This design was run with modified .lib files in place of the original ASAP7 PDK's. Gate delays, capacitances and power were changed (see the excerpt below), so these are not the results of the original ASAP7. The PDK's .lef, .gds and wire RC files are unchanged.

`src/rtl/async_hs_req_master.sv`:
```
// Multi-channel 4-phase req/ack initiator: round-robin arbitration of per-channel
// single-entry requests onto one handshake bundle. Optional timeout via ASYNC_HS_TIMEOUT_EN.
module async_hs_req_master #(
    parameter int CHN_N            = 4,
    parameter int DATA_WIDTH       = 8,
    parameter int SYNC_STAGES      = 2,
    parameter int TIMEOUT_CYCLES   = 1023,
    parameter int simulation_delay = 1,
    localparam int CHN_W = (CHN_N > 1) ? $clog2(CHN_N) : 1
) (
    input  logic                        clk,
    input  logic                        rst,
    input  logic [CHN_N-1:0]            chn_req,
    input  logic [CHN_N*DATA_WIDTH-1:0] chn_data,
    output logic [CHN_N-1:0]            chn_busy,
    output logic [CHN_N-1:0]            chn_done,
    output logic [CHN_N-1:0]            chn_err,
    output logic                        hs_req,
    output logic [DATA_WIDTH-1:0]       hs_data,
    output logic [CHN_W-1:0]            hs_chn,
    input  logic                        hs_ack
);

    localparam logic [1:0] ST_IDLE = 2'd0;
    localparam logic [1:0] ST_REQ  = 2'd1;
    localparam logic [1:0] ST_REL  = 2'd2;

    logic [SYNC_STAGES-1:0] ack_sync_reg;
    logic                   ack_s;
    logic [1:0]             state_reg, state_next;
    logic [CHN_W-1:0]       rr_ptr_reg, grant_idx;
    logic [CHN_N-1:0]       pending_vec, busy_vec, done_reg;
    logic [DATA_WIDTH-1:0]  buf_data [CHN_N];
    logic                   hs_req_reg;
    logic [DATA_WIDTH-1:0]  hs_data_reg;
    logic [CHN_W-1:0]       hs_chn_reg;
    logic                   grant_fire, req_drop, rel_exit, set_err, tmo, rel_err;
    logic                   unused_cfg;

    always_ff @(posedge clk) begin
        if (rst) ack_sync_reg <= '0;
        else     ack_sync_reg <= {ack_sync_reg[SYNC_STAGES-2:0], hs_ack};
    end
    assign ack_s = ack_sync_reg[SYNC_STAGES-1];

    // One-deep request slot per channel; busy covers pending plus the active handshake.
    generate
        for (genvar gi = 0; gi < CHN_N; gi++) begin : g_chn
            logic                  pend_reg, busy_reg, accept;
            logic [DATA_WIDTH-1:0] data_reg;

            assign accept = chn_req[gi] && !busy_reg;

            always_ff @(posedge clk) begin
                if (rst) begin
                    pend_reg <= 1'b0;
                    busy_reg <= 1'b0;
                end else if (accept) begin
                    pend_reg <= 1'b1;
                    busy_reg <= 1'b1;
                end else begin
                    if (grant_fire && grant_idx == CHN_W'(gi)) pend_reg <= 1'b0;
                    if (rel_exit && hs_chn_reg == CHN_W'(gi)) busy_reg <= 1'b0;
                end
            end

            always_ff @(posedge clk) begin
                if (accept) data_reg <= chn_data[gi*DATA_WIDTH +: DATA_WIDTH];
            end

            assign pending_vec[gi] = pend_reg;
            assign busy_vec[gi]    = busy_reg;
            assign buf_data[gi]    = data_reg;
        end
    endgenerate

    // Scan downwards so the smallest offset from rr_ptr wins.
    always_comb begin
        int idx;
        idx       = 0;
        grant_idx = '0;
        for (int k = CHN_N - 1; k >= 0; k--) begin
            idx = int'(rr_ptr_reg) + k;
            if (idx >= CHN_N) idx = idx - CHN_N;
            if (pending_vec[CHN_W'(idx)]) grant_idx = CHN_W'(idx);
        end
    end

    always_comb begin
        state_next = state_reg;
        grant_fire = 1'b0;
        req_drop   = 1'b0;
        set_err    = 1'b0;
        rel_exit   = 1'b0;
        case (state_reg)
            ST_IDLE: if (|pending_vec) begin
                grant_fire = 1'b1;
                state_next = ST_REQ;
            end
            ST_REQ: if (ack_s) begin
                req_drop   = 1'b1;
                state_next = ST_REL;
            end else if (tmo) begin
                req_drop   = 1'b1;
                set_err    = 1'b1;
                state_next = ST_REL;
            end
            ST_REL: if (!ack_s || tmo) begin
                rel_exit   = 1'b1;
                state_next = ST_IDLE;
            end
            default: state_next = ST_IDLE;
        endcase
    end

    always_ff @(posedge clk) begin
        if (rst) begin
            state_reg   <= ST_IDLE;
            rr_ptr_reg  <= '0;
            hs_req_reg  <= 1'b0;
            hs_data_reg <= '0;
            hs_chn_reg  <= '0;
            done_reg    <= '0;
        end else begin
            state_reg <= state_next;
            done_reg  <= '0;
            if (grant_fire) begin
                hs_req_reg  <= 1'b1;
                hs_data_reg <= buf_data[grant_idx];
                hs_chn_reg  <= grant_idx;
            end
            if (req_drop) hs_req_reg <= 1'b0;
            if (rel_exit) begin
                if (!rel_err) done_reg[hs_chn_reg] <= 1'b1;
                rr_ptr_reg <= (hs_chn_reg == CHN_W'(CHN_N - 1)) ? '0 : hs_chn_reg + CHN_W'(1);
            end
        end
    end

`ifdef ASYNC_HS_TIMEOUT_EN
    localparam int TMR_W = ($clog2(TIMEOUT_CYCLES + 1) > 10) ? $clog2(TIMEOUT_CYCLES + 1) : 10;

    logic [TMR_W-1:0] tmr_reg;
    logic             err_flag_reg;
    logic [CHN_N-1:0] err_reg;

    assign tmo     = (state_reg != ST_IDLE) && (tmr_reg == TMR_W'(TIMEOUT_CYCLES - 1));
    // A REL timeout is only an error if ack never dropped in that same cycle.
    assign rel_err = err_flag_reg || (tmo && ack_s);

    always_ff @(posedge clk) begin
        if (rst) begin
            tmr_reg      <= '0;
            err_flag_reg <= 1'b0;
            err_reg      <= '0;
        end else begin
            err_reg <= '0;
            if (state_next != state_reg || state_reg == ST_IDLE) tmr_reg <= '0;
            else                                                 tmr_reg <= tmr_reg + TMR_W'(1);
            if (grant_fire)   err_flag_reg <= 1'b0;
            else if (set_err) err_flag_reg <= 1'b1;
            if (rel_exit && rel_err) err_reg[hs_chn_reg] <= 1'b1;
        end
    end

    assign chn_err    = err_reg;
    assign unused_cfg = (simulation_delay != 0);
`else
    assign tmo        = 1'b0;
    assign rel_err    = 1'b0;
    assign chn_err    = '0;
    assign unused_cfg = ^{set_err, (TIMEOUT_CYCLES != 0), (simulation_delay != 0)};
`endif

    assign chn_busy = busy_vec;
    assign chn_done = done_reg;
    assign hs_req   = hs_req_reg;
    assign hs_data  = hs_data_reg;
    assign hs_chn   = hs_chn_reg;

endmodule

```
`config.mk`:
```
export PLATFORM = asap7
export DESIGN_NAME = async_hs_req_master
export DESIGN_NICKNAME = d
export VERILOG_FILES = /design/src/rtl/async_hs_req_master.sv
export SDC_FILE = /design/constraint.sdc
export NUM_CORES = 1
export LEC_CHECK = 0
export BUFFER_PORTS_ARGS = -buffer_cell BUFx2_ASAP7_75t_R
export CAP_MARGIN = 15
export CORE_ASPECT_RATIO = 1.1
export CORE_MARGIN = 0.75
export CORE_UTILIZATION = 58
export CORNER = TC
export CTS_BUF_LIST = BUFx2_ASAP7_75t_R BUFx4_ASAP7_75t_R BUFx8_ASAP7_75t_R
export DETAILED_ROUTE_END_ITERATION = 10
export PLACE_DENSITY = 0.84
export SKIP_LAST_GASP = 1
export SYNTH_ARGS = -nofsm -noshare
export SYNTH_HDL_FRONTEND = slang
export SYNTH_SLANG_ARGS = --single-unit
export TC_NLDM_LIB_FILES = /design/modified/asap7sc7p5t_AO_RVT_TT_nldm_211120.lib /design/modified/asap7sc7p5t_INVBUF_RVT_TT_nldm_220122.lib /design/modified/asap7sc7p5t_OA_RVT_TT_nldm_211120.lib /design/modified/asap7sc7p5t_SIMPLE_RVT_TT_nldm_211120.lib /design/modified/asap7sc7p5t_SEQ_RVT_TT_nldm_220123.lib
```
`constraint.sdc`:
```
# times in ps, capacitances in fF
create_clock -name clk -period 207 [get_ports clk]
set_input_delay 10.35 -clock clk [delete_from_list [all_inputs] [get_ports clk]]
set_output_delay 10.35 -clock clk [all_outputs]
set_load 2 [all_outputs]
```
`asap7_excerpts/config.mk`:
```
# Some lines of asap7/config.mk
# A value set with ?= is a default, which the design's own settings replace.
export DONT_USE_CELLS          = *x1p*_ASAP7* *xp*_ASAP7*
export DONT_USE_CELLS          += SDF* ICG*
export PLACE_DENSITY ?= 0.60
export MIN_ROUTING_LAYER       ?= M2
export MIN_CLK_ROUTING_LAYER   ?= M4
export MAX_ROUTING_LAYER       ?= M7
```
`asap7_excerpts/tech.lef`:
```
# Some lines of asap7/lef/asap7_tech_1x_201209.lef
LAYER M1
  TYPE ROUTING ;
  DIRECTION VERTICAL ;
  PITCH 0.036 ;
  WIDTH 0.018 ;
END M1
LAYER M2
  TYPE ROUTING ;
  DIRECTION HORIZONTAL ;
  WIDTH 0.018 ;
  PITCH 0.045 0.036 ;
END M2
LAYER M3
  TYPE ROUTING ;
  DIRECTION VERTICAL ;
  PITCH 0.036 ;
  WIDTH 0.018 ;
END M3
LAYER M4
  TYPE ROUTING ;
  DIRECTION HORIZONTAL ;
  PITCH 0.048 ;
  WIDTH 0.024 ;
END M4
LAYER M5
  TYPE ROUTING ;
  DIRECTION VERTICAL ;
  PITCH 0.048 ;
  WIDTH 0.024 ;
END M5
LAYER M6
  TYPE ROUTING ;
  DIRECTION HORIZONTAL ;
  PITCH 0.064 ;
  WIDTH 0.032 ;
END M6
LAYER M7
  TYPE ROUTING ;
  DIRECTION VERTICAL ;
  PITCH 0.064 ;
  WIDTH 0.032 ;
  TYPE ROUTING ;
  DIRECTION VERTICAL ;
END M7
# Some lines of asap7/lef/asap7sc7p5t_28_R_1x_220121a.lef
SITE asap7sc7p5t
  CLASS CORE ;
  SIZE 0.054 BY 0.270 ;
END asap7sc7p5t
```
`asap7_excerpts/setRC.tcl`:
```
# Some lines of asap7/setRC.tcl
# kohm/um and fF/um, for estimates until the routed wires are extracted.
set_layer_rc -layer M2 -resistance 4.62311E-02 -capacitance 1.84542E-01
set_layer_rc -layer M3 -resistance 3.63251E-02 -capacitance 1.53955E-01
set_layer_rc -layer M4 -resistance 2.03083E-02 -capacitance 1.89434E-01
set_layer_rc -layer M5 -resistance 1.93005E-02 -capacitance 1.71593E-01
set_layer_rc -layer M6 -resistance 1.18619E-02 -capacitance 1.76146E-01
set_layer_rc -layer M7 -resistance 1.25311E-02 -capacitance 1.47030E-01
set_wire_rc -signal -resistance 3.23151E-02 -capacitance 1.73323E-01
set_wire_rc -clock -resistance 5.13971E-02 -capacitance 1.44549E-01
```
`asap7_excerpts/modified/cells.lib`:
```
/* modified .lib: these are not the original PDK's values */
/* An excerpt, not the whole library; the values are the modified ones that the flow read. It holds,
   for a selection of cell families, the type with the most instances after synthesis (run 1). It
   also covers part of the worst setup path after synthesis (run 1). Delay tables are given for some
   arcs of that path, cut to the rows and columns near its slews and loads. Of an arc's conditions,
   only those that set its delay on the path are kept. The other tables are samples, cut to their
   first index points. Units and nominal conditions, the same in each file, are given once. Other
   cells, attributes and tables are omitted. */
/* /design/modified/asap7sc7p5t_AO_RVT_TT_nldm_211120.lib (modified) */
library (asap7sc7p5t_AO_RVT_TT_nldm_211120) {
  delay_model : table_lookup;
  capacitive_load_unit (1,ff);
  leakage_power_unit : "1pW";
  time_unit : "1ps";
  voltage_unit : "1V";
  nom_voltage : 0.7;
  lu_table_template (delay_template_7x7_x1) {
    variable_1 : input_net_transition;
    variable_2 : total_output_net_capacitance;
  }
  cell (AO21x1_ASAP7_75t_R) {
    area : 0.08748;
    leakage_power () {
      value : 81.2931;
    }
    pin (Y) {
      direction : output;
      function : "(A1 * A2) + (B)";
      max_capacitance : 46.08;
    }
    pin (A1) {
      direction : input;
      capacitance : 0.472621;
    }
    pin (A2) {
      direction : input;
      capacitance : 0.484517;
    }
    pin (B) {
      direction : input;
      capacitance : 0.485126;
    }
  }
  cell (AO221x1_ASAP7_75t_R) {
    area : 0.1458;
    pin (Y) {
      direction : output;
      function : "(A1 * A2) + (B1 * B2) + (C)";
      max_capacitance : 46.08;
      timing () {
        related_pin : "A2";
        timing_sense : positive_unate;
        timing_type : combinational;
        when : "(A1 * !B1 * !B2 * !C)";
        cell_rise (delay_template_7x7_x1) {
          index_1 ("10, 20");
          index_2 ("0.72, 1.44, 2.88");
          values ( \
            "22.0841, 25.0766, 30.2815", \
            "23.9162, 26.9127, 32.1217" \
          );
        }
      }
    }
    pin (A1) {
      direction : input;
      capacitance : 0.401123;
    }
    pin (A2) {
      direction : input;
      capacitance : 0.371965;
    }
    pin (B1) {
      direction : input;
      capacitance : 0.440161;
    }
    pin (B2) {
      direction : input;
      capacitance : 0.412211;
    }
    pin (C) {
      direction : input;
      capacitance : 0.409409;
    }
  }
  cell (AOI221x1_ASAP7_75t_R) {
    area : 0.20412;
    pin (Y) {
      direction : output;
      function : "(!A1 * !B1 * !C) + (!A1 * !B2 * !C) + (!A2 * !B1 * !C) + (!A2 * !B2 * !C)";
      max_capacitance : 46.08;
      timing () {
        related_pin : "C";
        timing_sense : negative_unate;
        timing_type : combinational;
        when : "(A1 * !A2 * B1 * !B2)";
        cell_rise (delay_template_7x7_x1) {
          index_1 ("5, 10");
          index_2 ("0.72, 1.44");
          values ( \
            "10.1626, 13.6172", \
            "11.2278, 14.706" \
          );
        }
      }
    }
    pin (A1) {
      direction : input;
      capacitance : 0.749935;
    }
    pin (A2) {
      direction : input;
      capacitance : 0.710143;
    }
    pin (B1) {
      direction : input;
      capacitance : 0.749666;
    }
    pin (B2) {
      direction : input;
      capacitance : 0.714939;
    }
    pin (C) {
      direction : input;
      capacitance : 0.738866;
    }
  }
}
/* /design/modified/asap7sc7p5t_INVBUF_RVT_TT_nldm_220122.lib (modified) */
library (asap7sc7p5t_INVBUF_RVT_TT_nldm_211120) {
  lu_table_template (delay_template_7x7_x1) {
    variable_1 : input_net_transition;
    variable_2 : total_output_net_capacitance;
  }
  cell (BUFx2_ASAP7_75t_R) {
    area : 0.0729;
    leakage_power () {
      value : 73.67;
    }
    pin (Y) {
      direction : output;
      function : "A";
      max_capacitance : 92.16;
    }
    pin (A) {
      direction : input;
      capacitance : 0.550307;
    }
  }
  cell (BUFx3_ASAP7_75t_R) {
    area : 0.08748;
    pin (Y) {
      direction : output;
      function : "A";
      max_capacitance : 92.16;
      timing () {
        related_pin : "A";
        timing_sense : positive_unate;
        timing_type : combinational;
        cell_rise (delay_template_7x7_x1) {
          index_1 ("10, 20");
          index_2 ("1.44, 2.88, 5.76");
          values ( \
            "13.3442, 15.2124, 18.503", \
            "15.9115, 17.7611, 21.0296" \
          );
        }
      }
    }
    pin (A) {
      direction : input;
      capacitance : 0.648478;
    }
  }
  cell (BUFx6f_ASAP7_75t_R) {
    area : 0.1458;
    pin (Y) {
      direction : output;
      function : "A";
      max_capacitance : 184.32;
      timing () {
        related_pin : "A";
        timing_sense : positive_unate;
        timing_type : combinational;
        cell_fall (delay_template_7x7_x1) {
          index_1 ("5, 10, 20");
          index_2 ("5.76, 11.52");
          values ( \
            "14.1214, 17.054", \
            "15.5502, 18.4888", \
            "18.3135, 21.2524" \
          );
        }
      }
    }
    pin (A) {
      direction : input;
      capacitance : 1.23896;
    }
  }
  cell (INVx1_ASAP7_75t_R) {
    area : 0.04374;
    leakage_power () {
      value : 32.7416;
    }
    pin (Y) {
      direction : output;
      function : "!A";
      max_capacitance : 46.08;
      timing () {
        related_pin : "A";
        timing_sense : negative_unate;
        timing_type : combinational;
        cell_rise (delay_template_7x7_x1) {
          index_1 ("5, 10");
          index_2 ("0.72, 1.44, 2.88");
          values ( \
            "4.97315, 7.0857, 11.2144", \
            "6.26354, 8.36345, 12.4653" \
          );
        }
      }
    }
    pin (A) {
      direction : input;
      capacitance : 0.415352;
    }
  }
}
/* /design/modified/asap7sc7p5t_OA_RVT_TT_nldm_211120.lib (modified) */
library (asap7sc7p5t_OA_RVT_TT_nldm_211120) {
  lu_table_template (delay_template_7x7_x1) {
    variable_1 : input_net_transition;
    variable_2 : total_output_net_capacitance;
  }
  power_lut_template (power_template_7x7_x1) {
    variable_1 : input_transition_time;
    variable_2 : total_output_net_capacitance;
  }
  cell (OA21x2_ASAP7_75t_R) {
    area : 0.10206;
    leakage_power () {
      value : 80.0199;
    }
    pin (Y) {
      direction : output;
      function : "(A1 * B) + (A2 * B)";
      max_capacitance : 92.16;
      timing () {
        related_pin : "A1";
        timing_sense : positive_unate;
        timing_type : combinational;
        cell_rise (delay_template_7x7_x1) {
          index_1 ("5, 10");
          index_2 ("1.44, 2.88");
          values ( \
            "13.252, 15.569", \
            "14.2075, 16.5229" \
          );
        }
      }
      internal_power () {
        related_pin : "B";
        when : "(!A1 * A2)";
        rise_power (power_template_7x7_x1) {
          index_1 ("5, 10");
          index_2 ("1.44, 2.88, 5.76");
          values ( \
            "0.102979, 0.107956, 0.113005", \
            "0.100784, 0.10561, 0.110788" \
          );
        }
      }
    }
    pin (A1) {
      direction : input;
      capacitance : 0.432654;
    }
    pin (A2) {
      direction : input;
      capacitance : 0.456215;
    }
    pin (B) {
      direction : input;
      capacitance : 0.44667;
    }
  }
}
/* /design/modified/asap7sc7p5t_SIMPLE_RVT_TT_nldm_211120.lib (modified) */
library (asap7sc7p5t_SIMPLE_RVT_TT_nldm_211120) {
  lu_table_template (delay_template_7x7_x1) {
    variable_1 : input_net_transition;
    variable_2 : total_output_net_capacitance;
  }
  power_lut_template (power_template_7x7_x1) {
    variable_1 : input_transition_time;
    variable_2 : total_output_net_capacitance;
  }
  cell (AND2x2_ASAP7_75t_R) {
    area : 0.08748;
    leakage_power () {
      value : 61.4123;
    }
    pin (Y) {
      direction : output;
      function : "(A * B)";
      max_capacitance : 92.16;
      timing () {
        related_pin : "A";
        timing_sense : positive_unate;
        timing_type : combinational;
        cell_rise (delay_template_7x7_x1) {
          index_1 ("5, 10, 20");
          index_2 ("1.44, 2.88, 5.76");
          values ( \
            "11.5767, 13.7115, 17.4204", \
            "12.2984, 14.4267, 18.1499", \
            "13.6737, 15.7984, 19.5121" \
          );
        }
      }
    }
    pin (A) {
      direction : input;
      capacitance : 0.372161;
    }
    pin (B) {
      direction : input;
      capacitance : 0.405268;
    }
  }
  cell (NAND2x1_ASAP7_75t_R) {
    area : 0.08748;
    leakage_power () {
      value : 44.7054;
    }
    pin (Y) {
      direction : output;
      function : "(!A) + (!B)";
      max_capacitance : 46.08;
      timing () {
        related_pin : "A";
        timing_sense : negative_unate;
        timing_type : combinational;
        cell_rise (delay_template_7x7_x1) {
          index_1 ("5, 10, 20");
          index_2 ("0.72, 1.44");
          values ( \
            "9.02808, 11.6069", \
            "10.5205, 13.184", \
            "13.7031, 16.3164" \
          );
        }
      }
      internal_power () {
        related_pin : "B";
        rise_power (power_template_7x7_x1) {
          index_1 ("5, 10");
          index_2 ("0.72, 1.44, 2.88");
          values ( \
            "0.172567, 0.179431, 0.184991", \
            "0.165778, 0.171156, 0.177377" \
          );
        }
      }
    }
    pin (A) {
      direction : input;
      capacitance : 0.930772;
    }
    pin (B) {
      direction : input;
      capacitance : 0.930911;
    }
  }
  cell (NOR2x1_ASAP7_75t_R) {
    area : 0.08748;
    leakage_power () {
      value : 47.5964;
    }
    pin (Y) {
      direction : output;
      function : "(!A * !B)";
      max_capacitance : 46.08;
      timing () {
        related_pin : "A";
        timing_sense : negative_unate;
        timing_type : combinational;
        cell_rise (delay_template_7x7_x1) {
          index_1 ("5, 10");
          index_2 ("0.72, 1.44, 2.88");
          values ( \
            "9.02126, 11.7484, 17.1208", \
            "10.4828, 13.2314, 18.6318" \
          );
        }
      }
    }
    pin (A) {
      direction : input;
      capacitance : 1.0314;
    }
    pin (B) {
      direction : input;
      capacitance : 1.0477;
    }
  }
  cell (OR2x2_ASAP7_75t_R) {
    area : 0.08748;
    pin (Y) {
      direction : output;
      function : "(A) + (B)";
      max_capacitance : 92.16;
      timing () {
        related_pin : "B";
        timing_sense : positive_unate;
        timing_type : combinational;
        cell_fall (delay_template_7x7_x1) {
          index_1 ("20, 40");
          index_2 ("1.44, 2.88, 5.76");
          values ( \
            "28.961, 32.5909, 38.632", \
            "35.2621, 38.9464, 45.0183" \
          );
        }
      }
    }
    pin (A) {
      direction : input;
      capacitance : 0.521919;
    }
    pin (B) {
      direction : input;
      capacitance : 0.536387;
    }
  }
  cell (OR3x1_ASAP7_75t_R) {
    area : 0.08748;
    leakage_power () {
      value : 68.1627;
    }
    pin (Y) {
      direction : output;
      function : "(A) + (B) + (C)";
      max_capacitance : 46.08;
    }
    pin (A) {
      direction : input;
      capacitance : 0.609254;
    }
    pin (B) {
      direction : input;
      capacitance : 0.569654;
    }
    pin (C) {
      direction : input;
      capacitance : 0.569948;
    }
  }
  cell (TIELOx1_ASAP7_75t_R) {
    area : 0.04374;
    leakage_power () {
      value : 1.3907;
    }
    pin (L) {
      direction : output;
      function : "0";
    }
  }
  cell (XNOR2x2_ASAP7_75t_R) {
    area : 0.16038;
    leakage_power () {
      value : 191.595;
    }
    pin (Y) {
      direction : output;
      function : "(A * B) + (!A * !B)";
      max_capacitance : 92.16;
      timing () {
        related_pin : "A";
        timing_sense : positive_unate;
        timing_type : combinational;
        when : "B";
        cell_rise (delay_template_7x7_x1) {
          index_1 ("5, 10");
          index_2 ("1.44, 2.88");
          values ( \
            "17.205, 20.1086", \
            "18.1121, 21.0153" \
          );
        }
      }
    }
    pin (A) {
      direction : input;
      capacitance : 0.972655;
    }
    pin (B) {
      direction : input;
      capacitance : 0.940348;
    }
  }
}
/* /design/modified/asap7sc7p5t_SEQ_RVT_TT_nldm_220123.lib (modified) */
library (asap7sc7p5t_SEQ_RVT_TT_nldm_220123) {
  lu_table_template (delay_template_7x7) {
    variable_1 : input_net_transition;
    variable_2 : total_output_net_capacitance;
  }
  power_lut_template (passive_power_template_7x1) {
    variable_1 : input_transition_time;
  }
  cell (DFFHQNx1_ASAP7_75t_R) {
    area : 0.2916;
    leakage_power () {
      value : 202.169;
    }
    pin (QN) {
      direction : output;
      function : "IQN";
      max_capacitance : 46.08;
      timing () {
        related_pin : "CLK";
        timing_sense : non_unate;
        timing_type : rising_edge;
        cell_fall (delay_template_7x7) {
          index_1 ("5, 10");
          index_2 ("2.88, 5.76, 11.52");
          values ( \
            "38.3142, 46.3913, 59.8018", \
            "39.444, 47.5214, 60.9286" \
          );
        }
      }
    }
    pin (CLK) {
      direction : input;
      capacitance : 0.389284;
      internal_power () {
        when : "(!D * !QN)";
        fall_power (passive_power_template_7x1) {
          index_1 ("5, 10, 20");
          values ( \
            "0.367256, 0.365059, 0.361284" \
          );
        }
      }
    }
    pin (D) {
      direction : input;
      capacitance : 0.458234;
    }
    ff (IQN,IQNN) {
      clocked_on : "CLK";
      next_state : "!D";
    }
  }
}
```
# results with the modified .lib
# [After elaboration in Yosys (flattened, before gate mapping)]
# Cells that the tools add are included.
[word_totals] inputBits=39 word_cells=135 out_inout_bits=23 reg_bits=61
[op_classes] n_lt_le_gt_ge=11 reduce_logical=32 n_eq_ne=11 add_sub_neg=8 mux=52 bitwise_logic=2
[op_table] op="$mux W1" n=31
[op_table] op="$mux W2" n=12
[op_table] op="$bmux W8 S2" n=1
[op_table] op="$lt A2 B4 Y1 const B" n=4
[op_table] op="$mux W8" n=2
[op_table] op="$reduce_bool A2 Y1" n=8
[op_table] op="$logic_and A1 B1 Y1" n=13
[op_table] op="$ge A3 B3 Y1 const B" n=4
[op_table] op="$eq A2 B2 Y1 const B" n=5
[op_table] op="$bmux W1 S2" n=4
[op_table] op="$sub A2 B1 Y2 const B" n=4
[op_table] op="$add A2 B2 Y3 const B" n=2
[op_table] op="$eq A2 B1 Y1 const B" n=3
[op_table] op="$logic_not A2 Y1" n=3
[op_table] op="$ne A2 B2 Y1 const B" n=3
[op_table] op="$pmux W2 S3" n=1
[op_table] op="$logic_not A1 Y1" n=4
[op_table] op="$reduce_or A2 Y1" n=2
[op_table] op="$reduce_or A4 Y1" n=1
[op_table] op="$add A2 B1 Y3 const B" n=1
[op_table] op="$ge A2 B3 Y1 const B" n=1
[op_table] op="$lt A2 B3 Y1 const B" n=1
[op_table] op="$not A2 Y3" n=1
[op_table] op="$reduce_and A3 Y1" n=1
[op_table] op="other kinds (4)" n=4

# [Depth between registers and ports, before layout]
# Gate-level depths: netlist (run 1).
[depth] ltp_word=14 ltp_mapped=8 depth_no_buf=5

# [Least setup slack after synthesis (run 1)]
# OpenSTA, ideal clock, no wires.
[synth_timing] path_kind="register -> register" from="register rr_ptr_reg[1]" to="register hs_data_reg[0] (netlist: hs_data[0])" path_stages_with_launch=8 required_ps=200.0 t_arrival_ps=173.7 synth_period_minus_slack_ps=180.7 setup_ps=7.0 slack_ps=26.3 path_buffers=2 cell_sequence="DFFHQNx1 > OR2x2 > AO211x2 > AO21x2 > BUFx6f > AOI221x1 > AO221x1 > BUFx3"
[synth_between] elab_chain_len=14
[synth_rtl] item="start: declaration" line_no="31" text="logic [CHN_W-1:0] rr_ptr_reg, grant_idx;"
[synth_rtl] item="start signal: assignment" line_no="135" text="rr_ptr_reg <= (hs_chn_reg == CHN_W'(CHN_N - 1)) ? '0 : hs_chn_reg + CHN_W'(1);"
[synth_rtl] item="$add A2 B2 Y3" line_no="83" text="idx = int'(rr_ptr_reg) + k;"
[synth_rtl] item="$ge A3 B3 Y1 / $sub A2 B1 Y2 (equally long branches)" line_no="84" text="if (idx >= CHN_N) idx = idx - CHN_N;"
[synth_rtl] item="$mux W2" line_no="84"
[synth_rtl] item="$bmux W1 S2" line_no="85" text="if (pending_vec[CHN_W'(idx)]) grant_idx = CHN_W'(idx);"
[synth_rtl] item="$mux W1 (not written as such) (2 in a row)" line_no="85"
[synth_rtl] item="$mux W2 (3 in a row)" line_no="85"
[synth_rtl] item="$mux W2 (*)" line_no="85"
[synth_rtl] item="$not A2 Y3 (not written as such) (*)" line_no="129" text="hs_data_reg <= buf_data[grant_idx];"
[synth_rtl] item="$bmux W8 S2 (*)" line_no="129"
[synth_rtl] item="$mux W8 (not written as such) (*) (2 in a row)" line_no="129"
[synth_rtl] item="end signal: assignment" line_no="129"
[synth_rtl] item="end: declaration" line_no="35" text="logic [DATA_WIDTH-1:0] hs_data_reg;"
# Mark *: on every way between the ends. The rest lies on a longest branch, timed or not. The select of a mux whose other input is x is not followed.
# A chain may end at the register's enable or synchronous reset.

# [Worst setup path in the final report (run 1)]
[layout_timing] from="register rr_ptr_reg[1]" to="register hs_data_reg[7] (netlist: hs_data[7])"
# The elaborated chain is that of the path after synthesis.

# [The excerpt's cells in the synthesized netlist (run 1)]
[synth_cell_usage] cell_type="DFFHQNx1" n=61 area_um2=17.788
[synth_cell_usage] cell_type="INVx1" n=36 area_um2=1.575
[synth_cell_usage] cell_type="NAND2x1" n=32 area_um2=2.799
[synth_cell_usage] cell_type="BUFx2" n=26 area_um2=1.895
[synth_cell_usage] cell_type="OA21x2" n=24 area_um2=2.449
[synth_cell_usage] cell_type="AO21x1" n=21 area_um2=1.837
[synth_cell_usage] cell_type="NOR2x1" n=20 area_um2=1.750
[synth_cell_usage] cell_type="AND2x2" n=15 area_um2=1.312
[synth_cell_usage] cell_type="AOI221x1" n=9 area_um2=1.837
[synth_cell_usage] cell_type="BUFx3" n=8 area_um2=0.700
[synth_cell_usage] cell_type="AO221x1" n=7 area_um2=1.021
[synth_cell_usage] cell_type="OR3x1" n=3 area_um2=0.262
[synth_cell_usage] cell_type="XNOR2x2" n=2 area_um2=0.321
[synth_cell_usage] cell_type="BUFx6f" n=2 area_um2=0.292
[synth_cell_usage] cell_type="OR2x2" n=2 area_um2=0.175
[synth_cell_usage] cell_type="TIELOx1" n=1 area_um2=0.044
[synth_cell_usage] cell_type="types not in the excerpt (20)" n=50 area_um2=6.721
[synth_cell_usage] cell_type="total" n=319 area_um2=42.778

# [Cell delays on the worst setup path before layout (run 1)]
# OpenSTA, ideal clock, no wires.
[synth_launch] path_kind="register -> register" launch_clk_at_ps=0.0
[synth_arcs] cell_type="DFFHQNx1" pins="CLK->QN" edge_in_out="rise->fall" in_slew_ps=0.0 load_cap_fF=4.29 arc_delay_ps=41.2 out_arrival_ps=41.2
[synth_arcs] cell_type="OR2x2" pins="B->Y" edge_in_out="fall->fall" in_slew_ps=28.5 load_cap_fF=0.72 arc_delay_ps=29.8 out_arrival_ps=71.0
[synth_arcs] cell_type="AO211x2" pins="A2->Y" edge_in_out="fall->fall" in_slew_ps=9.8 load_cap_fF=2.15 arc_delay_ps=21.8 out_arrival_ps=92.8
[synth_arcs] cell_type="AO21x2" pins="A1->Y" edge_in_out="fall->fall" in_slew_ps=10.8 load_cap_fF=1.24 arc_delay_ps=20.6 out_arrival_ps=113.4
[synth_arcs] cell_type="BUFx6f" pins="A->Y" edge_in_out="fall->fall" in_slew_ps=8.7 load_cap_fF=6.97 arc_delay_ps=15.8 out_arrival_ps=129.2
[synth_arcs] cell_type="AOI221x1" pins="C->Y" edge_in_out="fall->rise" in_slew_ps=9.8 load_cap_fF=0.37 arc_delay_ps=9.5 out_arrival_ps=138.7
[synth_arcs] cell_type="AO221x1" pins="A2->Y" edge_in_out="rise->rise" in_slew_ps=15.5 load_cap_fF=0.65 arc_delay_ps=22.8 out_arrival_ps=161.5
[synth_arcs] cell_type="BUFx3" pins="A->Y" edge_in_out="rise->rise" in_slew_ps=10.6 load_cap_fF=0.46 arc_delay_ps=12.2 out_arrival_ps=173.7
[synth_path_end] t_arrival_ps=173.7 required_ps=200.0 slack_ps=26.3

# results with the modified .lib
==> flow_summary.yaml, run 1 <==
placed_design:
  detailedPlace.worstSlack_ps: 19.2
  port-buffer-count: 57
  replace_congestion: 0.551
  dp_hpwl_um: 530
clock_tree:
  insertion_delay_ps: 46
  cts_root_buffer: "BUFx2"
  cts_max_path_buffers: 2
  cts_setup_buffers: 0
  cts_max_level: 3
  clk_pin_slew_ps: 23
  cts.sinks: 61
  cts_tree: "built"
  tritoncts.num_buffers: 9
status:
  result_of_the_run: "completed"
sta:
  clock-skew-final_ps: 4.14
  worstMarginPinSlew_ps: 120
  hold_viol: 0
  finalWorstPathRequiredPeriod_ps: 192
  final-max-slew-violation-count: 0
  final_critical_path_setup_slack_ps: 15.0
  min_period_over_period_pct: 92.7
  fmax_ghz: 5.21
  timing.max_slew.rel_slack_pct: 62.4
  setup_viol: 0
  fin_tns_setup_ps: 0
  grt_setup_unrepaired: "false"
route:
  m3_length_um: 391
  m2Wirelength_um: 301
  drt-initial-drc-count: 73
  drc: 0
  pre_repair_dr_iteration_count: 4
  route.detailed.wl_per_inst_um: 1.58
  routed_wl_um: 796
  dr_wl_m4_um: 74
  num_vias: 3158
  ant_nets: 0
  via_per_inst: 6.25
cells_and_area:
  layout.cells.most_common: "BUFx2"
  antennaDiodeCount: 0
  layout_common_cells: "142 x BUFx2, 61 x DFFHQNx1, 38 x INVx1"
  layout-drive-gt1-share_pct: 49.2
  largest_register_ffs: 32
  filler_cell_count: 353
  syn2layout_area_growth_pct: 24.0
  finish.net_count: 473
global_routing:
  grt_use_total_pct: 10.1
  global_route_wire_length_before_repair_um: 1320
  first_global_vias: 3058
  gr-total-overflow: 0
  grt_start_max_net_pins: 21
synth:
  syn-mean-instance-area_um2: 0.134
  synth_warnings: 1
  synth_cell_type_count: 36
  synth.cell_area_um2: 42.8
  synthFlopType: "DFFHQNx1"
  seq_area_frac_synth_pct: 41.6
  async_flop_share_pct: 0
  register_bit_total_from_synthesis: 61
  synthesis.instances: 319
power_and_ir_drop:
  power.density_cell_area_mw_per_mm2: 12200
  sequentialPowerShare_pct: 46.1
  p_leak_nw: 27.7
  netSwitchingFraction_pct: 37.9
  share_clk_of_total_power_pct: 23.7
  vdd_ir_drop_max_v: 0.00311
  internal-power_mw: 0.403
  power.switching_mw: 0.246
  power.share.combinational_pct: 30.3
worst_setup_path:
  rr_endpoint: "hs_data[7]$_SDFFE_PP0P_"
  arrival_ps: 229
  register_to_register_setup_slack_ps: 15
  critPathKind: "register to register"
  worstSetupStartpointType: "register"
  rr_startpoint: "rr_ptr_reg[1]$_SDFFE_PP0P_"
  cp.required_ps: 244
  worst_reg_to_reg_path_cell_count: 5
  cp_max_fo: 8
  setup.worst_path.end_class: "register"
floorplanning:
  area_of_the_placeable_core_um2: 72.7
  dieArea_um2: 102
  num_io_pins: 62
  chipWidth_um: 9.69
  rows: 33
  die_height_um: 10.5
  initial_utilization_pct: 58.9
worst_hold_path:
  holdPathEnd: "g_chn[3].data_reg[5]$_DFFE_PP_"
  worst_hold_path.num_cells: 4
  min_path_type: "primary input to register"
  min_from: "chn_data[29]"
job:
  max_cap_violations: 0
## what timing repair did
action,CTS,global route
endpoints found under the setup margin,0,0
hold buffers,76,0
resized for setup,0,0
hold endpoints to repair,36,0
## how the worst max path moves through the flow
stage                                from  depth (start not counted)  slack (ps)                 endpoint
6_report       rr_ptr_reg[1]$_SDFFE_PP0P_                          5          15  hs_data[7]$_SDFFE_PP0P_
5_1_grt        rr_ptr_reg[1]$_SDFFE_PP0P_                          5           9  hs_data[7]$_SDFFE_PP0P_
4_1_cts        rr_ptr_reg[1]$_SDFFE_PP0P_                          5          16  hs_data[7]$_SDFFE_PP0P_
3_5_place_dp   rr_ptr_reg[1]$_SDFFE_PP0P_                          5          19  hs_data[7]$_SDFFE_PP0P_
3_3_place_gp   rr_ptr_reg[1]$_SDFFE_PP0P_                          5          24  hs_data[7]$_SDFFE_PP0P_
2_1_floorplan  rr_ptr_reg[1]$_SDFFE_PP0P_                          7          26  hs_data[0]$_SDFFE_PP0P_
## per-layer routing
| layer | GRT usage (%) | part of all wire [%] |
|---|---|---|
| M2 | 22.9 | 38 |
| M3 | 20.1 | 49 |
| M4 | 2.84 | 9.3 |
| M5 | 3.45 | 3.5 |
| M6 | 0 | 0 |
| M7 | 0 | 0 |
## power groups by stage
| stage | clock network (mW) | registers (mW) | logic (mW) |
|---|---|---|---|
| 3_5_place_dp | 0 | 0.306 | 0.174 |
| 2_1_floorplan | 0 | 0.297 | 0.161 |
| 6_report | 0.153 | 0.299 | 0.196 |
| 4_1_cts | 0.154 | 0.299 | 0.195 |
| 5_1_grt | 0.163 | 0.302 | 0.208 |
| 3_3_place_gp | 0 | 0.306 | 0.171 |
## cells in the mapped netlist (2+ instances only)
cell	number	share of area (%)
OA221x2	7	3.8
BUFx2	26	4.4
OR2x2	2	0.41
AO21x2	2	0.48
INVx1	36	3.7
AO21x1	21	4.3
AND3x1	15	3.1
OAI21x1	2	0.55
OA21x2	24	5.7
BUFx3	8	1.6
AO221x1	7	2.4
NAND2x1	32	6.5
AND2x2	15	3.1
AOI21x1	5	1.4
AO221x2	2	0.75
OA211x2	3	0.82
BUFx6f	2	0.68
OR3x1	3	0.61
NOR2x1	20	4.1
AOI221x1	9	4.3
AND4x1	2	0.48
DFFHQNx1	61	42
XNOR2x2	2	0.75
## cell families after synthesis
family          after synthesis  synth area share [%]
compound gates               89                  27.4
simple gates                 92                  19.2
flops                        61                  41.6
xor+xnor                      2                 0.750
other cells                   1                 0.102
buf+inv                      74                  11.0
## worst max-delay path, cell delays in order, from the launching register on
cell and delay [ps]:
DFFHQNx1 49, OR2x2 28, AO211x2 26, AND4x1 32, AO33x2 30, AO31x2 18
## through the flow
stage | power, mW | utilization [%] | cells | cell area, µm² | hold slack (ps)
CTS | 0.648 | 73.0 | 505 | 53.0 | 3.26
floorplan | 0.459 | - | 322 | 42.9 | 12.9
finish | 0.649 | 73.0 | 505 | 53.0 | 4.56
global placement | 0.478 | 63.8 | 413 | 46.4 | 25.0
detailed placement | 0.480 | 63.8 | 413 | 46.4 | 25.2
global route | 0.673 | 73.0 | 505 | 53.0 | 1.07
## cell type report
class	count	area [µm²]	share of cell area [%]
Tie cell	4	0.175	0.330
Tap cell	66	1.92	3.63
Sequential cell	61	17.8	33.5
Clock buffer	9	0.656	1.24
Inverter	37	1.63	3.08
Multi-Input combinational cell	183	20.3	38.2
Clock inverter	7	0.481	0.907
Timing Repair Buffer	138	10.1	19.1
Power figures use the tool's default switching activity.
==> run 2: changes to the inputs <==
- clock period: 207 -> 220 ps (I/O delays scaled with it)
# results with the modified .lib
==> flow_summary.yaml, run 2 (synthesis results as in run 1) <==
placed_design:
  detailedPlace.worstSlack_ps: 33.5
  replace_congestion: 0.544
  dp_hpwl_um: 519
  port-buffer-count: 57
worst_setup_path:
  cp_max_fo: 8
  worstPathCellList: "OR2x2 -> AO211x2 -> AND4x1 -> AO33x2 -> AO31x2"
  rr_startpoint: "rr_ptr_reg[1]$_SDFFE_PP0P_"
  worst_reg_to_reg_path_cell_count: 5
  worstSetupStartpointType: "register"
  worst_path_max_delay_cell: "DFFHQNx1"
  worstSetupStartpoint: "rr_ptr_reg[1]$_SDFFE_PP0P_"
  arrival_ps: 227
  critPathKind: "register to register"
  cp.required_ps: 257
  setup.worst_path.end_class: "register"
  timing.critical_path.slowest_cell_delay_ps: 48
worst_hold_path:
  min_from: "rst"
  min_path_type: "primary input to register"
  worst_hold_path.num_cells: 3
cells_and_area:
  largest_register_ffs: 32
  filler_cell_count: 347
  layout-drive-gt1-share_pct: 49.1
  finish.net_count: 470
  antennaDiodeCount: 0
  layout.cells.most_common: "BUFx2"
  layout_common_cells: "139 x BUFx2, 61 x DFFHQNx1, 37 x INVx1"
  syn2layout_area_growth_pct: 23.5
power_and_ir_drop:
  power.share.combinational_pct: 30.0
  vdd_ir_drop_max_v: 0.00311
  power.switching_mw: 0.232
  power.density_cell_area_mw_per_mm2: 11600
  share_clk_of_total_power_pct: 23.9
  power_mw: 0.610
  p_leak_nw: 27.6
  sequentialPowerShare_pct: 46.1
  netSwitchingFraction_pct: 38.0
  internal-power_mw: 0.378
global_routing:
  gr-total-overflow: 0
  grt_use_total_pct: 9.94
  global_route_wire_length_before_repair_um: 1290
  first_global_vias: 3027
  grt_start_max_net_pins: 21
route:
  drt-initial-drc-count: 74
  num_vias: 3138
  ant_nets: 0
  routed_wl_um: 786
  route.detailed.wl_per_inst_um: 1.57
  via_per_inst: 6.25
  pre_repair_dr_iteration_count: 4
  drc: 0
sta:
  setup_viol: 0
  grt_setup_unrepaired: "false"
  hold_viol: 0
  timing.max_slew.rel_slack_pct: 61.4
  worstMarginPinSlew_ps: 124
  final_critical_path_setup_slack_ps: 30.2
  fmax_ghz: 5.27
  finalWorstPathRequiredPeriod_ps: 190
  clock-skew-final_ps: 3.94
  fin_tns_setup_ps: 0
  min_period_over_period_pct: 86.3
  final-max-slew-violation-count: 0
clock_tree:
  cts_tree: "built"
  hold_buffers: 71
  cts_max_path_buffers: 2
  cts_setup_buffers: 0
  insertion_delay_ps: 46
  cts_resized: 0
  cts.sinks: 61
  cts_root_buffer: "BUFx2"
  cts_max_level: 3
  tritoncts.num_buffers: 9
  clk_pin_slew_ps: 22
floorplanning:
  area_of_the_placeable_core_um2: 72.7
  rows: 33
  dieArea_um2: 102
  num_io_pins: 62
  chipWidth_um: 9.69
  initial_utilization_pct: 58.9
  die_height_um: 10.5
job:
  max_cap_violations: 0
status:
  result_of_the_run: "completed"
-- run 2: cell types whose count changed in the layout (fill, tap and decap cells not counted), sizes merged --
cell	change
BUF	-3
-- run 2: power by group through the flow --
stage | clock [mW] | sequential [mW] | combinational, mW
detailed placement | 0 | 0.288 | 0.163
CTS | 0.145 | 0.281 | 0.181
global route | 0.155 | 0.284 | 0.194
finish | 0.146 | 0.281 | 0.183
global placement | 0 | 0.288 | 0.161
floorplan | 0 | 0.280 | 0.152
-- run 2: final cells by class --
class / instances / area [µm²] / share of cell area [%]
Multi-Input combinational cell: 183 / 20.3 / 38.3
Sequential cell: 61 / 17.8 / 33.7
Timing Repair Buffer: 135 / 9.91 / 18.8
Tap cell: 66 / 1.92 / 3.64
Inverter: 37 / 1.63 / 3.09
Clock buffer: 9 / 0.656 / 1.24
Clock inverter: 7 / 0.481 / 0.911
Tie cell: 4 / 0.175 / 0.331
-- run 2: path summary, 6_finish.rpt --
path                                    end  slack, ps
max                 hs_data[7]$_SDFFE_PP0P_         30
min          g_chn[3].busy_reg$_SDFFE_PP0P_        0.5
max reg2reg         hs_data[7]$_SDFFE_PP0P_         30
min reg2reg      ack_sync_reg[1]$_SDFF_PP0_         34
-- run 2: through the flow --
stage                     instances  util, %  cell area [µm²]  hold WS [ps]
after global routing            502     72.7             52.8         0.153
after global placement          413     63.8             46.4          25.6
final                           502     72.7             52.8         0.504
after floorplan                 322        -             42.9          13.5
after detailed placement        413     63.8             46.4          25.8
after CTS                       500     72.5             52.7         0.536
-- run 2: critical path, delay by kind of cell (launching register included) --
kind / cells / cell delay (ps)
AND/OR/NAND/NOR: 2 / 60
flip-flops: 1 / 48
AO/OA/AOI/OAI: 3 / 73
-- run 2: layer usage --
layer	track usage (%)	share of wire (%)	up-vias	wire length, µm
M7	0	0	-	0
M6	0	0	0	0
M5	2.95	3.6	0	28
M4	3.80	10	50	80
M3	19.7	49	183	384
M2	22.1	37	1620	292
M1	-	-	1285	-
==> run 3: changes to the inputs <==
- PLACE_DENSITY: 0.84 -> 0.89
# results with the modified .lib
==> flow_summary.yaml, run 3 (synthesis results as in run 1) <==
floorplanning:
  area_of_the_placeable_core_um2: 72.7
  die_height_um: 10.5
  dieArea_um2: 102
  chipWidth_um: 9.69
  initial_utilization_pct: 58.9
  rows: 33
  num_io_pins: 62
power_and_ir_drop:
  vdd_ir_drop_max_v: 0.00353
  p_leak_nw: 27.2
  power_mw: 0.600
  power.density_cell_area_mw_per_mm2: 11500
cells_and_area:
  layout.cells.most_common: "BUFx2"
  syn2layout_area_growth_pct: 22.0
  largest_register_ffs: 32
  antennaDiodeCount: 0
  layout_common_cells: "132 x BUFx2, 61 x DFFHQNx1, 41 x INVx1"
  layout-drive-gt1-share_pct: 47.3
  fin_cells: 495
  finish.net_count: 463
  filler_cell_count: 377
status:
  result_of_the_run: "completed"
sta:
  setup_viol: 0
  finalHoldWorstSlack_ps: 3.60
  grt_setup_unrepaired: "false"
  final-max-slew-violation-count: 0
  hold_viol: 0
  fin_tns_setup_ps: 0
  worstMarginPinSlew_ps: 122
  clock-skew-final_ps: 3.55
  finalWorstPathRequiredPeriod_ps: 190
  min_period_over_period_pct: 86.4
  timing.max_slew.rel_slack_pct: 61.7
  fmax_ghz: 5.26
route:
  routed_wl_um: 800
  dr_wl_m4_um: 66
  drt-initial-drc-count: 75
  drc: 0
  m2Wirelength_um: 299
  ant_nets: 0
  route.detailed.wl_per_inst_um: 1.62
  num_vias: 3154
  pre_repair_dr_iteration_count: 3
  m3_length_um: 403
  via_per_inst: 6.37
worst_setup_path:
  timing.critical_path.slowest_cell_delay_ps: 48
  arrival_ps: 227
  critPathKind: "register to register"
  cp_max_fo: 10
  worst_path_max_delay_cell: "AOI221x1"
  worstSetupStartpointType: "register"
  critPathBufInv: 1
  worst_reg_to_reg_path_cell_count: 6
  worstPathCellList: "NAND2x1 -> OAI21x1 -> AOI221x1 -> BUFx3 -> OA21x2 -> OA21x2"
  cp.required_ps: 257
  worstSetupPathDepth: 6
  setup.worst_path.end_class: "register"
  path_delay_family: "compound AO/OA/AOI/OAI gates"
  critical_path.most_common_cell: "OA21x2"
clock_tree:
  cts.sinks: 61
  cts_max_path_buffers: 2
  cts_setup_buffers: 0
  cts_root_buffer: "BUFx2"
  cts_max_level: 3
  clk_pin_slew_ps: 19
  insertion_delay_ps: 45
  tritoncts.num_buffers: 9
  cts_tree: "built"
placed_design:
  port-buffer-count: 57
  dp_hpwl_um: 536
  placed_cells: 413
  replace_congestion: 0.558
global_routing:
  grt_start_max_net_pins: 21
  first_global_vias: 3010
  gr-total-overflow: 0
  global_route_wire_length_before_repair_um: 1300
  grt_use_total_pct: 10.1
worst_hold_path:
  worst_hold_path.num_cells: 4
  min_path_type: "primary input to register"
job:
  max_cap_violations: 0
-- run 3: cell types whose count changed in the layout (fill, tap and decap cells not counted), sizes merged --
cell,previous run,this run
BUF,144,137
-- run 3: worst paths after layout --
kind | from | to | slack, ps
worst max-delay path | rr_ptr_reg[0]$_SDFFE_PP0P_ | g_chn[0].pend_reg$_SDFFE_PP0P_ | 30
worst min-delay path | hs_ack | ack_sync_reg[0]$_SDFF_PP0_ | 4
worst max register to register | rr_ptr_reg[0]$_SDFFE_PP0P_ | g_chn[0].pend_reg$_SDFFE_PP0P_ | 30
worst min register to register | ack_sync_reg[0]$_SDFF_PP0_ | ack_sync_reg[1]$_SDFF_PP0_ | 34
-- run 3: worst register-to-register path: stages (launching register included) --
cell,delay [ps]
DFFHQNx1,46
NAND2x1,21
OAI21x1,15
AOI221x1,49
BUFx3,28
OA21x2,13
OA21x2,12
-- run 3: power by group --
| group | internal [mW] | switching [mW] |
|---|---|---|
| Sequential | 0.249 | 0.0333 |
| Combinational | 0.0877 | 0.0952 |
| Clock | 0.0381 | 0.0966 |
-- run 3: final cells by class --
type	count	area, µm²	share of cell area (%)
multi-input combinational	183	20.3	38.8
sequential	61	17.8	34.1
timing repair buffer	128	9.40	18.0
tap	66	1.92	3.69
inverter	37	1.63	3.13
clock buffer	9	0.656	1.26
clock inverter	7	0.365	0.698
tie	4	0.175	0.335
-- run 3: layer usage --
metal  share of wire (%)  vias up  global-route usage, %
M1                     -     1271                      -
M2                    37     1662                   21.3
M3                    50      182                   21.2
M4                   8.3       39                   3.42
M5                   3.9        0                   3.03
M6                     0        0                      0
M7                     0        -                      0
-- run 3: what timing repair did --
item | 4_1_cts | 5_1_grt
setup endpoints to repair | 0 | 0
gates resized for setup | 0 | 0
hold endpoints to repair | 33 | 0
hold buffers | 66 | 0
-- run 3: through the flow --
stage                     setup slack, ps  instance area, µm²  utilization (%)
final                                29.9                52.2             71.8
after global routing                 23.5                52.2             71.8
after CTS                            30.6                52.2             71.8
after detailed placement             32.9                46.4             63.8
after global placement               34.4                46.4             63.8
after floorplan                      39.3                42.9                -
